File: config.mk
export PLATFORM = ihp-sg13g2
export DESIGN_NAME = instr_fetch_unit
export DESIGN_NICKNAME = d
export VERILOG_FILES = /design/src/rtl/riscv_pkg.sv /design/src/rtl/fetch_queue.sv /design/src/rtl/instr_fetch_unit.sv
export SDC_FILE = /design/constraint.sdc
export NUM_CORES = 1
export LEC_CHECK = 0
export BUFFER_PORTS_ARGS = -buffer_cell sg13g2_buf_4
export CAP_MARGIN = 10
export CORE_UTILIZATION = 60
export DETAILED_ROUTE_END_ITERATION = 8
export GPL_TIMING_DRIVEN = 0
export PLACE_DENSITY = 0.81
export RECOVER_POWER = 100
export SLEW_MARGIN = 20
export SYNTH_ARGS = -nofsm -noshare
export SYNTH_HDL_FRONTEND = slang
export SYNTH_HIERARCHICAL = 1
export SYNTH_SLANG_ARGS = --single-unit
export TNS_END_PERCENT = 50
File: constraint.sdc
create_clock -name clk -period 2.5 [get_ports clk]
set_input_delay 0.5 -clock clk [delete_from_list [all_inputs] [get_ports clk]]
set_output_delay 0.5 -clock clk [all_outputs]
set_load 0.02 [all_outputs]
File: src/rtl/riscv_pkg.sv
// Shared types and constants for the instruction fetch front-end.
package riscv_pkg;

  localparam int          INSTR_BYTES      = 4;
  localparam logic [31:0] DEFAULT_RESET_PC = 32'h0000_0000;

  // One fetched instruction tagged with the address it was fetched from.
  typedef struct packed {
    logic [31:0] instr;
    logic [31:0] pc;
  } fetch_entry_t;

  // Width of an occupancy counter that must be able to hold the value depth itself.
  function automatic int cnt_width(input int depth);
    return $clog2(depth + 1);
  endfunction

endpackage

File: src/rtl/fetch_queue.sv
// Small synchronous FIFO of fetch entries with flush and occupancy count.
module fetch_queue
  import riscv_pkg::*;
#(
  parameter int DEPTH = 2
) (
  input  logic                         clk,
  input  logic                         rst_n,
  input  logic                         push,
  input  fetch_entry_t                 push_entry,
  input  logic                         pop,
  input  logic                         flush,
  output fetch_entry_t                 head,
  output logic                         full,
  output logic                         empty,
  output logic [cnt_width(DEPTH)-1:0]  count
);

  localparam int CW = cnt_width(DEPTH);
  localparam int PW = $clog2(DEPTH);

  fetch_entry_t     mem [DEPTH];
  logic [PW-1:0]    rd_ptr;
  logic [PW-1:0]    wr_ptr;
  logic             do_push;
  logic             do_pop;

  // A push into a full queue is legal when a pop frees the head slot in the same cycle.
  always_comb begin
    full    = (count == CW'(DEPTH));
    empty   = (count == '0);
    do_pop  = pop && !empty;
    do_push = push && (!full || do_pop);
    head    = mem[rd_ptr];
  end

  // Storage, pointers and count; flush empties the queue without touching storage.
  always_ff @(posedge clk or negedge rst_n) begin
    if (!rst_n) begin
      rd_ptr <= '0;
      wr_ptr <= '0;
      count  <= '0;
      for (int i = 0; i < DEPTH; i++) begin
        mem[i] <= '0;
      end
    end else if (flush) begin
      rd_ptr <= '0;
      wr_ptr <= '0;
      count  <= '0;
    end else begin
      if (do_push) begin
        mem[wr_ptr] <= push_entry;
        wr_ptr      <= wr_ptr + PW'(1);
      end
      if (do_pop) begin
        rd_ptr <= rd_ptr + PW'(1);
      end
      if (do_push && !do_pop) begin
        count <= count + CW'(1);
      end else if (!do_push && do_pop) begin
        count <= count - CW'(1);
      end
    end
  end

endmodule

File: src/rtl/instr_fetch_unit.sv
// Fetch front-end: PC generation, credit-limited memory requests, in-order
// instruction queue toward decode, and redirect handling with stale-response discard.
module instr_fetch_unit
  import riscv_pkg::*;
#(
  parameter int                    DATA_WIDTH  = 32,
  parameter logic [DATA_WIDTH-1:0] RESET_PC    = DEFAULT_RESET_PC,
  parameter int                    QUEUE_DEPTH = 2
) (
  input  logic                  clk,
  input  logic                  rst_n,
  output logic                  imem_req_valid,
  input  logic                  imem_req_ready,
  output logic [DATA_WIDTH-1:0] imem_req_addr,
  input  logic                  imem_rsp_valid,
  input  logic [DATA_WIDTH-1:0] imem_rsp_data,
  input  logic                  redirect_valid,
  input  logic [DATA_WIDTH-1:0] redirect_pc,
  output logic                  instr_valid,
  input  logic                  instr_ready,
  output logic [DATA_WIDTH-1:0] instr_o,
  output logic [DATA_WIDTH-1:0] instr_pc
);

  localparam int CW = cnt_width(QUEUE_DEPTH);

  logic [DATA_WIDTH-1:0] pc;
  logic [CW-1:0]         discard;
  logic [CW-1:0]         iq_count;
  logic [CW-1:0]         aq_count;
  logic [CW:0]           credit_sum;
  logic                  iq_full;
  logic                  iq_empty;
  logic                  aq_full;
  logic                  aq_empty;
  logic                  req_fire;
  logic                  rsp_keep;
  logic                  dec_pop;
  fetch_entry_t          iq_push_entry;
  fetch_entry_t          aq_push_entry;
  fetch_entry_t          iq_head;
  fetch_entry_t          aq_head;
  logic                  unused_ok;

  // Request credit counts both in-flight requests and queued instructions so a
  // returning response always finds a free slot; rst_n gating keeps the request
  // low while reset is held even though the counters already read zero.
  always_comb begin
    credit_sum     = {1'b0, aq_count} + {1'b0, iq_count};
    imem_req_valid = rst_n && (credit_sum < (CW + 1)'(QUEUE_DEPTH)) && !redirect_valid;
    imem_req_addr  = pc;
    req_fire       = imem_req_valid && imem_req_ready;
    rsp_keep       = imem_rsp_valid && (discard == '0) && !redirect_valid;
    instr_valid    = !iq_empty;
    dec_pop        = instr_valid && instr_ready;
    instr_o        = iq_head.instr;
    instr_pc       = iq_head.pc;
    aq_push_entry  = '{instr: '0, pc: pc};
    iq_push_entry  = '{instr: imem_rsp_data, pc: aq_head.pc};
  end

  // Fetch PC: a redirect always wins, otherwise advance one word per accepted request.
  always_ff @(posedge clk or negedge rst_n) begin
    if (!rst_n) begin
      pc <= RESET_PC;
    end else if (redirect_valid) begin
      pc <= {redirect_pc[DATA_WIDTH-1:2], 2'b00};
    end else if (req_fire) begin
      pc <= pc + DATA_WIDTH'(INSTR_BYTES);
    end
  end

  // On redirect every request still in flight after this cycle is stale; the
  // request line is held low during a redirect, so only a response this cycle
  // reduces that number.
  always_ff @(posedge clk or negedge rst_n) begin
    if (!rst_n) begin
      discard <= '0;
    end else if (redirect_valid) begin
      discard <= aq_count - CW'(imem_rsp_valid);
    end else if (imem_rsp_valid && (discard != '0)) begin
      discard <= discard - CW'(1);
    end
  end

  // Instruction queue toward decode; a redirect flushes it after any decode handshake that cycle.
  fetch_queue #(.DEPTH(QUEUE_DEPTH)) u_instr_queue (
    .clk        (clk),
    .rst_n      (rst_n),
    .push       (rsp_keep),
    .push_entry (iq_push_entry),
    .pop        (dec_pop),
    .flush      (redirect_valid),
    .head       (iq_head),
    .full       (iq_full),
    .empty      (iq_empty),
    .count      (iq_count)
  );

  // Addresses of accepted requests in issue order; its count is the outstanding
  // request count, and it drains on every response including discarded ones.
  fetch_queue #(.DEPTH(QUEUE_DEPTH)) u_addr_queue (
    .clk        (clk),
    .rst_n      (rst_n),
    .push       (req_fire),
    .push_entry (aq_push_entry),
    .pop        (imem_rsp_valid),
    .flush      (1'b0),
    .head       (aq_head),
    .full       (aq_full),
    .empty      (aq_empty),
    .count      (aq_count)
  );

  // Status bits that the credit rule makes redundant are collected here on purpose.
  assign unused_ok = &{1'b0, aq_head.instr, aq_full, aq_empty, iq_full};

endmodule
== Word-level counts from Yosys, hierarchy flattened ==
Cells that the tools add are included.
Cells by class
  order comparisons: 7
  bitwise operators: 5
  multiplexer cells: 25
  reductions and logical operators: 39
  equal/unequal tests: 2
  add/sub/neg operators: 12
Operators with widths (count)
  $mux 64: 5
  $bwmux 128: 2
  $mux 32: 5
  $demux 64 s1: 2
  $add 32x3->32 const B: 1
  $logic_and 1x1->1: 17
  $mux 2: 7
  $reduce_bool 2->1: 6
  $logic_not 1->1: 9
  $ge 2x2->1 const B: 4
  $not 1->2: 4
  $logic_not 2->1: 3
  $sub 2x1->2 const B: 3
  $add 1x1->1 const B: 4
  $add 2x1->2 const B: 2
  $eq 2x2->1 const B: 2
  $lt 2x1->1 const B: 2
  $mux 1: 4
  $add 2x2->3: 1
  $lt 3x2->1 const B: 1
  $reduce_bool 3->1: 1
  $logic_or 1x1->1: 2
  $reduce_and 2->1: 1
  $sub 2x1->2: 1
  $not 1->1: 1
Word-level totals
  flip-flop bits (word level): 298
  word-level logic and storage cells: 106

== Longest topological paths before layout ==
Gate-level depths: netlist of run 1.
  depth after elaboration: 11
  gate-level depth with buffers: 12
  mapped depth without buffers: 7

== Modules after synthesis ==
Netlist of run 1, hierarchy kept.
By module, submodules not included
  fetch_queue: seq. area each 6466.5 µm², cells an instance 372, times used 2, area each 10706.8 µm²
  instr_fetch_unit: seq. area each 1567.6 µm², cells an instance 246, times used 1, area each 3610.0 µm²

== Least setup slack after synthesis of run 1 ==
No wires, ideal clock.
  path kind: input port to flip-flop
  start: input port redirect_valid
  end: register u_addr_queue/mem[66] (netlist bit)
  stages on the path: 12
  path slack: 497 ps
  path buffers: 6
  data arrival time: 1880 ps
  data required time: 2377 ps
  cells stage by stage: buf_2 -> nor2b_1 -> nand4_1 -> buf_1 -> inv_1 -> buf_2 -> buf_2 -> o21ai_1 -> nor3_2 -> buf_8 -> buf_16 -> mux2_1
On the way
  word-level cells in the longest chain between the ends: 4
Ends and longest elaborated chain
  start, declared: line instr_fetch_unit.sv:17  | input logic redirect_valid,
  $logic_not 1->1: line instr_fetch_unit.sv:50  | imem_req_valid = rst_n && (credit_sum < (CW + 1)'(QUEUE_DEPTH)) && !redirect_valid;
  $logic_and 1x1->1: line instr_fetch_unit.sv:50
  $logic_and 1x1->1: line instr_fetch_unit.sv:52  | req_fire = imem_req_valid && imem_req_ready;
  net req_fire: line instr_fetch_unit.sv:36  | logic req_fire;
  $logic_and 1x1->1: line fetch_queue.sv:33  | do_push = push && (!full || do_pop);
  end signal, assigned by index: line fetch_queue.sv:52  | mem[wr_ptr] <= push_entry;
  end, declared: line fetch_queue.sv:22  | fetch_entry_t mem [DEPTH];
The timed path passes the listed nets, and every way through them passes these cells.
A chain may end at the register's enable or synchronous reset.

== Worst setup path in the final report of run 1 ==
  start: input port redirect_valid
  end: register u_addr_queue/mem[78] (netlist bit)
The elaborated chain is that of the path after synthesis.

==> impl_metrics.env, run 1 <==
export IMPL_post_route_cells_drive_above_1_share=0.181
export IMPL_core_um2=32200
export IMPL_cp_slowest_stage_delay_ns=0.18
export IMPL_dp_cells=1074
export IMPL_crit_path_end_kind="flip-flop"
export IMPL_cts_tree="built"
export IMPL_syn_area_um2=19900
export IMPL_start_util=0.618
export IMPL_sw_frac_of_total=0.189
export IMPL_clockRootBuffer="buf_8"
export IMPL_fin_nets=1186
export IMPL_fin_crit_ns=2.38
export IMPL_tapCellCount=0
export IMPL_crit_buf_inv=11
export IMPL_slew_limit_headroom=0.674
export IMPL_start_kind="input pin"
export IMPL_crit_family="buffers and inverters"
export IMPL_critPathMaxFanout=8
export IMPL_setup_viol=0
export IMPL_critPathMostFrequentCell="buf_4"
export IMPL_r2r_cells=8
export IMPL_io_buffers=162
export IMPL_syn_mean_instance_area_um2=24.3
export IMPL_dr_max_layer_used="Metal4"
export IMPL_cts_buffers=38
export IMPL_drv_cap=0
export IMPL_cp_depth=16
export IMPL_cp_data_required_time_ns=2.67
export IMPL_period_share=0.952
export IMPL_crit_slowest_cell="mux2_1"
export IMPL_overflow=0
export IMPL_num_rows=47
export IMPL_r2r_end="imem_req_addr[31]"
export IMPL_reg2reg_slack_ns=0.26
export IMPL_p_leak_nw=718
export IMPL_r2r_start="imem_req_addr[2]"
export IMPL_drv_fanout=0
export IMPL_die_h_um=217
export IMPL_grt_max_degree=9
export IMPL_p_seq_frac=0.561
export IMPL_fp_dieW_um=217
export IMPL_fin_ws_ns=0.120
export IMPL_stdcell_count=1117
export IMPL_ant_nets=0
export IMPL_antenna_found_initial=0
export IMPL_drc=0
export IMPL_pwr_share_comb=0.159
export IMPL_finalHoldViolCount=0
export IMPL_tightest_slew_ns=0.817
export IMPL_crit_start="redirect_valid"
export IMPL_clock_path_buffers=3
export IMPL_design_die_area_um2=47200
export IMPL_grt_pass1_vias=7737
export IMPL_crit_type="input pin to flip-flop"
export IMPL_p_switching_mw=2.15
export IMPL_routabilityCongestion=0.556
export IMPL_worstPathCellList="buf_2, buf_2, nor2b_1, nand4_1, buf_4, inv_4, buf_2, buf_4, buf_4, buf_4, o21ai_1, nor3_2, buf_8, buf_16, buf_4, mux2_1"
export IMPL_diodes=0
export IMPL_slew_violations=0
export IMPL_firstDrtPassIters=4
export IMPL_vias=7099
export IMPL_skew_ns=0.00672
export IMPL_routedWlPerCell_um=34.1
export IMPL_p_int_mw=9.23
export IMPL_clkPwrFrac=0.279
export IMPL_dp_slack_ns=-1.32
export IMPL_timing_critical_path_to="u_addr_queue/mem[78]"
export IMPL_hp_class="flip-flop to flip-flop"
export IMPL_cts_max_level=3
export IMPL_fmax_ghz=0.420
export IMPL_wl_metal2_um=20800
export IMPL_clkTransAtPathRegs_ns=0.02
export IMPL_grt_use_total=0.107
export IMPL_yosys_warnings=5
export IMPL_peakVddDrop_mv=5.35
export IMPL_powerDensity_nw_per_um2=470
export IMPL_cts_sinks=232
export IMPL_status="finished, final reports clean"
export IMPL_drt_total_wl_um=38000
export IMPL_grt_pass1_wl_um=58400
export IMPL_syn_inst=819
export IMPL_areaGrowthSynthToFinish_pct=21.6
export IMPL_ios=168
export IMPL_arrival_ns=2.55
export IMPL_dr_wl_metal3_um=16300
export IMPL_metal4WireLength_um=961
export IMPL_initialDrtViolationCount=370
export IMPL_hpwl_um=29400
export IMPL_clock_latency_ns=0.29
export IMPL_vias_per_cell=6.36
-- registers in the layout, summed over array words and instances (netlist names) --
register / cells
imem_req_addr: 30
u_instr_queue/count: 2
u_addr_queue/count: 2
u_addr_queue/mem: 64
u_addr_queue/rd_ptr: 1
u_instr_queue/wr_ptr: 1
discard: 2
u_instr_queue/mem: 128
u_addr_queue/wr_ptr: 1
u_instr_queue/rd_ptr: 1
-- power groups by stage --
stage	sequential (mW)	clock, mW	combinational [mW]
5_1_grt	6.45	3.33	1.95
3_3_place_gp	6.42	0	1.88
3_5_place_dp	6.42	0	1.95
4_1_cts	6.39	3.19	1.97
2_1_floorplan	6.34	0	1.09
6_report	6.39	3.18	1.81
-- layer usage --
| metal | global-route usage | up-vias |
|---|---|---|
| Metal5 | 0 | - |
| Metal2 | 0.275 | 3254 |
| Metal1 | - | 3722 |
| Metal4 | 0.00297 | 0 |
| Metal3 | 0.163 | 123 |
-- timing repair --
| action | CTS | global route |
|---|---|---|
| endpoints found under the setup margin | 193 | 119 |
| setup buffers | 1 | 3 |
| resized for setup | 32 | 6 |
| hold buffers | 0 | 0 |
| pin swaps | 1 | 2 |
| hold endpoints to repair | 0 | 0 |
| gates cloned | 0 | 0 |
-- layout by cell type, fill, tap and decap left out, drive strengths merged, types with 8 or more instances in the layout --
master,instances
and2,9
nand2b,18
nand3,24
a21oi,13
buf,346
nor2,22
nand4,8
inv,15
o21ai,28
mux2,293
nor3,11
dfrbpq,232
nand2,26
nor2b,13
a22oi,17
-- through the flow --
step	TNS (ns)	hold slack, ns	total power [mW]	cell area, µm²	util
after floorplan	0	0.283	7.43	20000	-
after global placement	-106.37	0.295	8.30	22300	0.692
after detailed placement	-161.69	0.298	8.37	22900	0.711
after CTS	0	0.312	11.6	24700	0.766
after global routing	-0.00310	0.321	11.7	24200	0.751
final	0	0.312	11.4	24200	0.751
-- cell type report --
class	instances	area [µm²]
Clock buffer	41	1660
Fill cell	1244	8030
Multi-Input combinational cell	516	7480
Timing Repair Buffer	251	2690
Inverter	15	87.1
Sequential cell	232	11400
Buffer	55	867
Tie cell	7	50.8
-- worst min path at each step --
stage / to / from / depth (start not counted)
2_1_floorplan: discard[1] / discard[1] / 2
3_3_place_gp: discard[1] / discard[1] / 2
3_5_place_dp: discard[1] / discard[1] / 2
4_1_cts: u_addr_queue/mem[82] / imem_req_addr[18] / 1
5_1_grt: u_instr_queue/mem[76] / u_instr_queue/mem[76] / 1
6_report: u_addr_queue/mem[82] / imem_req_addr[18] / 1
Power figures use the tool's default switching activity.
==> inputs of run 2 (changes only) <==
--- a/config.mk
+++ b/config.mk
@@ -5,6 +5,7 @@
 export SDC_FILE = /design/constraint.sdc
 export NUM_CORES = 1
 export LEC_CHECK = 0
+export ABC_AREA = 1
 export BUFFER_PORTS_ARGS = -buffer_cell sg13g2_buf_4
 export CAP_MARGIN = 10
 export CORE_UTILIZATION = 60
==> impl_metrics.env, run 2 <==
export IMPL_status="finished, final reports clean"
export IMPL_clkTransAtPathRegs_ns=0.02
export IMPL_cts_buffers=38
export IMPL_arrival_ns=2.58
export IMPL_place_area_um2=23600
export IMPL_finalHoldViolCount=0
export IMPL_firstDrtPassIters=5
export IMPL_slew_violations=0
export IMPL_overflow=0
export IMPL_powerDensity_nw_per_um2=520
export IMPL_setup_viol=0
export IMPL_tapCellCount=0
export IMPL_routedWlPerCell_um=27.6
export IMPL_nFillCells=1382
export IMPL_cts_max_level=3
export IMPL_syn_inst=1117
export IMPL_num_rows=48
export IMPL_drv_cap=0
export IMPL_io_buffers=163
export IMPL_ios=168
export IMPL_drv_fanout=0
export IMPL_period_share=0.974
export IMPL_yosys_warnings=5
export IMPL_largest_register="u_instr_queue/mem"
export IMPL_final_cell_mix="nand2_1 (232), dfrbpq_1 (228), o21ai_1 (222)"
export IMPL_routabilityCongestion=0.566
export IMPL_stdcell_count=1455
export IMPL_fin_crit_ns=2.44
export IMPL_reg2reg_slack_ns=0.07
export IMPL_initialDrtViolationCount=429
export IMPL_vias_per_cell=5.99
export IMPL_cp_slowest_stage_delay_ns=0.16
export IMPL_syn_mean_instance_area_um2=18.3
export IMPL_crit_slowest_cell="buf_1"
export IMPL_antenna_found_initial=0
export IMPL_largest_reg_flops=128
export IMPL_crit_path_end_kind="flip-flop"
export IMPL_start_util=0.612
export IMPL_cts_sinks=232
export IMPL_critPathMostFrequentCell="buf_4"
export IMPL_skew_ns=0.00870
export IMPL_grt_pass1_wl_um=61400
export IMPL_fmax_ghz=0.411
export IMPL_cp_data_required_time_ns=2.65
export IMPL_die_h_um=219
export IMPL_clockRootBuffer="buf_8"
export IMPL_ant_nets=0
export IMPL_tightest_slew_ns=0.343
export IMPL_hpwl_um=30900
export IMPL_crit_type="input pin to flip-flop"
export IMPL_hp_class="flip-flop to flip-flop"
export IMPL_hold_buffers=0
export IMPL_rsz0062_at_grt="true"
export IMPL_dp_cells=1388
export IMPL_crit_family="buffers and inverters"
export IMPL_clock_latency_ns=0.29
export IMPL_peakVddDrop_mv=11.9
export IMPL_fin_nets=1524
export IMPL_grt_max_degree=9
export IMPL_slew_limit_headroom=0.863
export IMPL_clock_path_buffers=3
export IMPL_start_kind="input pin"
export IMPL_grt_pass1_vias=9053
export IMPL_post_route_cells_drive_above_1_share=0.202
export IMPL_drc=0
export IMPL_areaGrowthSynthToFinish_pct=24.7
export IMPL_fp_dieW_um=219
export IMPL_grt_use_total=0.109
export IMPL_fin_ws_ns=0.0648
export IMPL_worstPathCellList="buf_4, buf_1, buf_8, buf_4, nand4_1, a21oi_2, nand2_2, buf_4, inv_2, buf_4, nor2b_2, nand3b_1, buf_4, buf_8, buf_2, buf_8, buf_2, o21ai_1"
export IMPL_critPathMaxFanout=8
export IMPL_drt_total_wl_um=40100
export IMPL_final_common_cell="nand2_1"
export IMPL_design_die_area_um2=48200
export IMPL_final_seq_area_um2=11400
export IMPL_fin_area_um2=25500
export IMPL_vias=8713
export IMPL_dp_slack_ns=-1.19
export IMPL_cts_tree="built"
export IMPL_syn_area_um2=20400
export IMPL_fin_util=0.763
export IMPL_p_leak_nw=707
export IMPL_multi_input_area_um2=6880
export IMPL_crit_buf_inv=12
export IMPL_core_um2=33400
export IMPL_diodes=0
run 2: cell types whose count changed in the layout (fill, tap and decap cells not counted), moves of 8 or more:
| cell | delta |
|---|---|
| buf_16 | +12 |
| buf_4 | +57 |
| nor2b_1 | -9 |
| and2_1 | -9 |
| nand2b_1 | -9 |
| o21ai_1 | +194 |
| nand2_1 | +206 |
| inv_1 | +108 |
| buf_2 | +8 |
| a22oi_1 | +8 |
| buf_1 | -15 |
| mux2_1 | -197 |
| nand3_1 | -8 |
run 2: power breakdown:
group	switching, mW	internal [mW]
combinational	1.50	1.52
clock	1.05	2.12
sequential	0.426	6.63
run 2: area by class of cell:
type / instances / area share
clock buffers: 41 / 0.0653
multi-input cells: 683 / 0.270
tie cells: 10 / 0.00285
flip-flops and latches: 232 / 0.447
plain buffers: 75 / 0.0588
inverters: 126 / 0.0272
repair buffers: 288 / 0.129
run 2: worst reg2reg max path, stage by stage, from the launching register on:
cell	delay (ns)
dfrbpq_2	0.20
nand3_1	0.13
nor3_2	0.16
nand4_1	0.20
nor3_2	0.18
nand4_1	0.20
nor3_2	0.17
nand4_1	0.18
nor3_2	0.17
nand4_1	0.19
nor3_2	0.20
nand3_1	0.16
nand2b_2	0.05
nand3_1	0.07
nand2_1	0.05
run 2: what timing repair did:
item                                    CTS  global route
setup buffers                             7            22
resized for setup                        18            11
pin swaps                                 5            12
endpoints found under the hold margin     0             0
endpoints found under the setup margin  177            67
run 2: metal layers:
layer,wire (µm),global-route usage
Metal5,20,0
Metal4,1190,0.00356
Metal3,18300,0.174
Metal2,20600,0.267
run 2: worst paths after layout:
| path | startpoint | endpoint | depth (start not counted) |
|---|---|---|---|
| max in group asynchronous | rst_n | u_addr_queue/mem[5] | 4 |
| min reg2reg | u_addr_queue/mem[95] | u_addr_queue/mem[95] | 2 |
| max | rst_n | u_addr_queue/mem[81] | 18 |
| min | u_addr_queue/mem[95] | u_addr_queue/mem[95] | 2 |
| max reg2reg | imem_req_addr[4] | imem_req_addr[31] | 14 |
| min in group asynchronous | rst_n | u_instr_queue/mem[69] | 2 |
run 2: metrics by stage:
| step | TNS (ns) | hold slack [ns] | power (mW) |
|---|---|---|---|
| after floorplan | 0 | 0.266 | 8.81 |
| after global placement | -87.12 | 0.275 | 9.93 |
| after detailed placement | -130.32 | 0.278 | 10.1 |
| after CTS | 0 | 0.286 | 13.3 |
| after global routing | -0.627 | 0.295 | 13.8 |
| final | 0 | 0.283 | 13.2 |
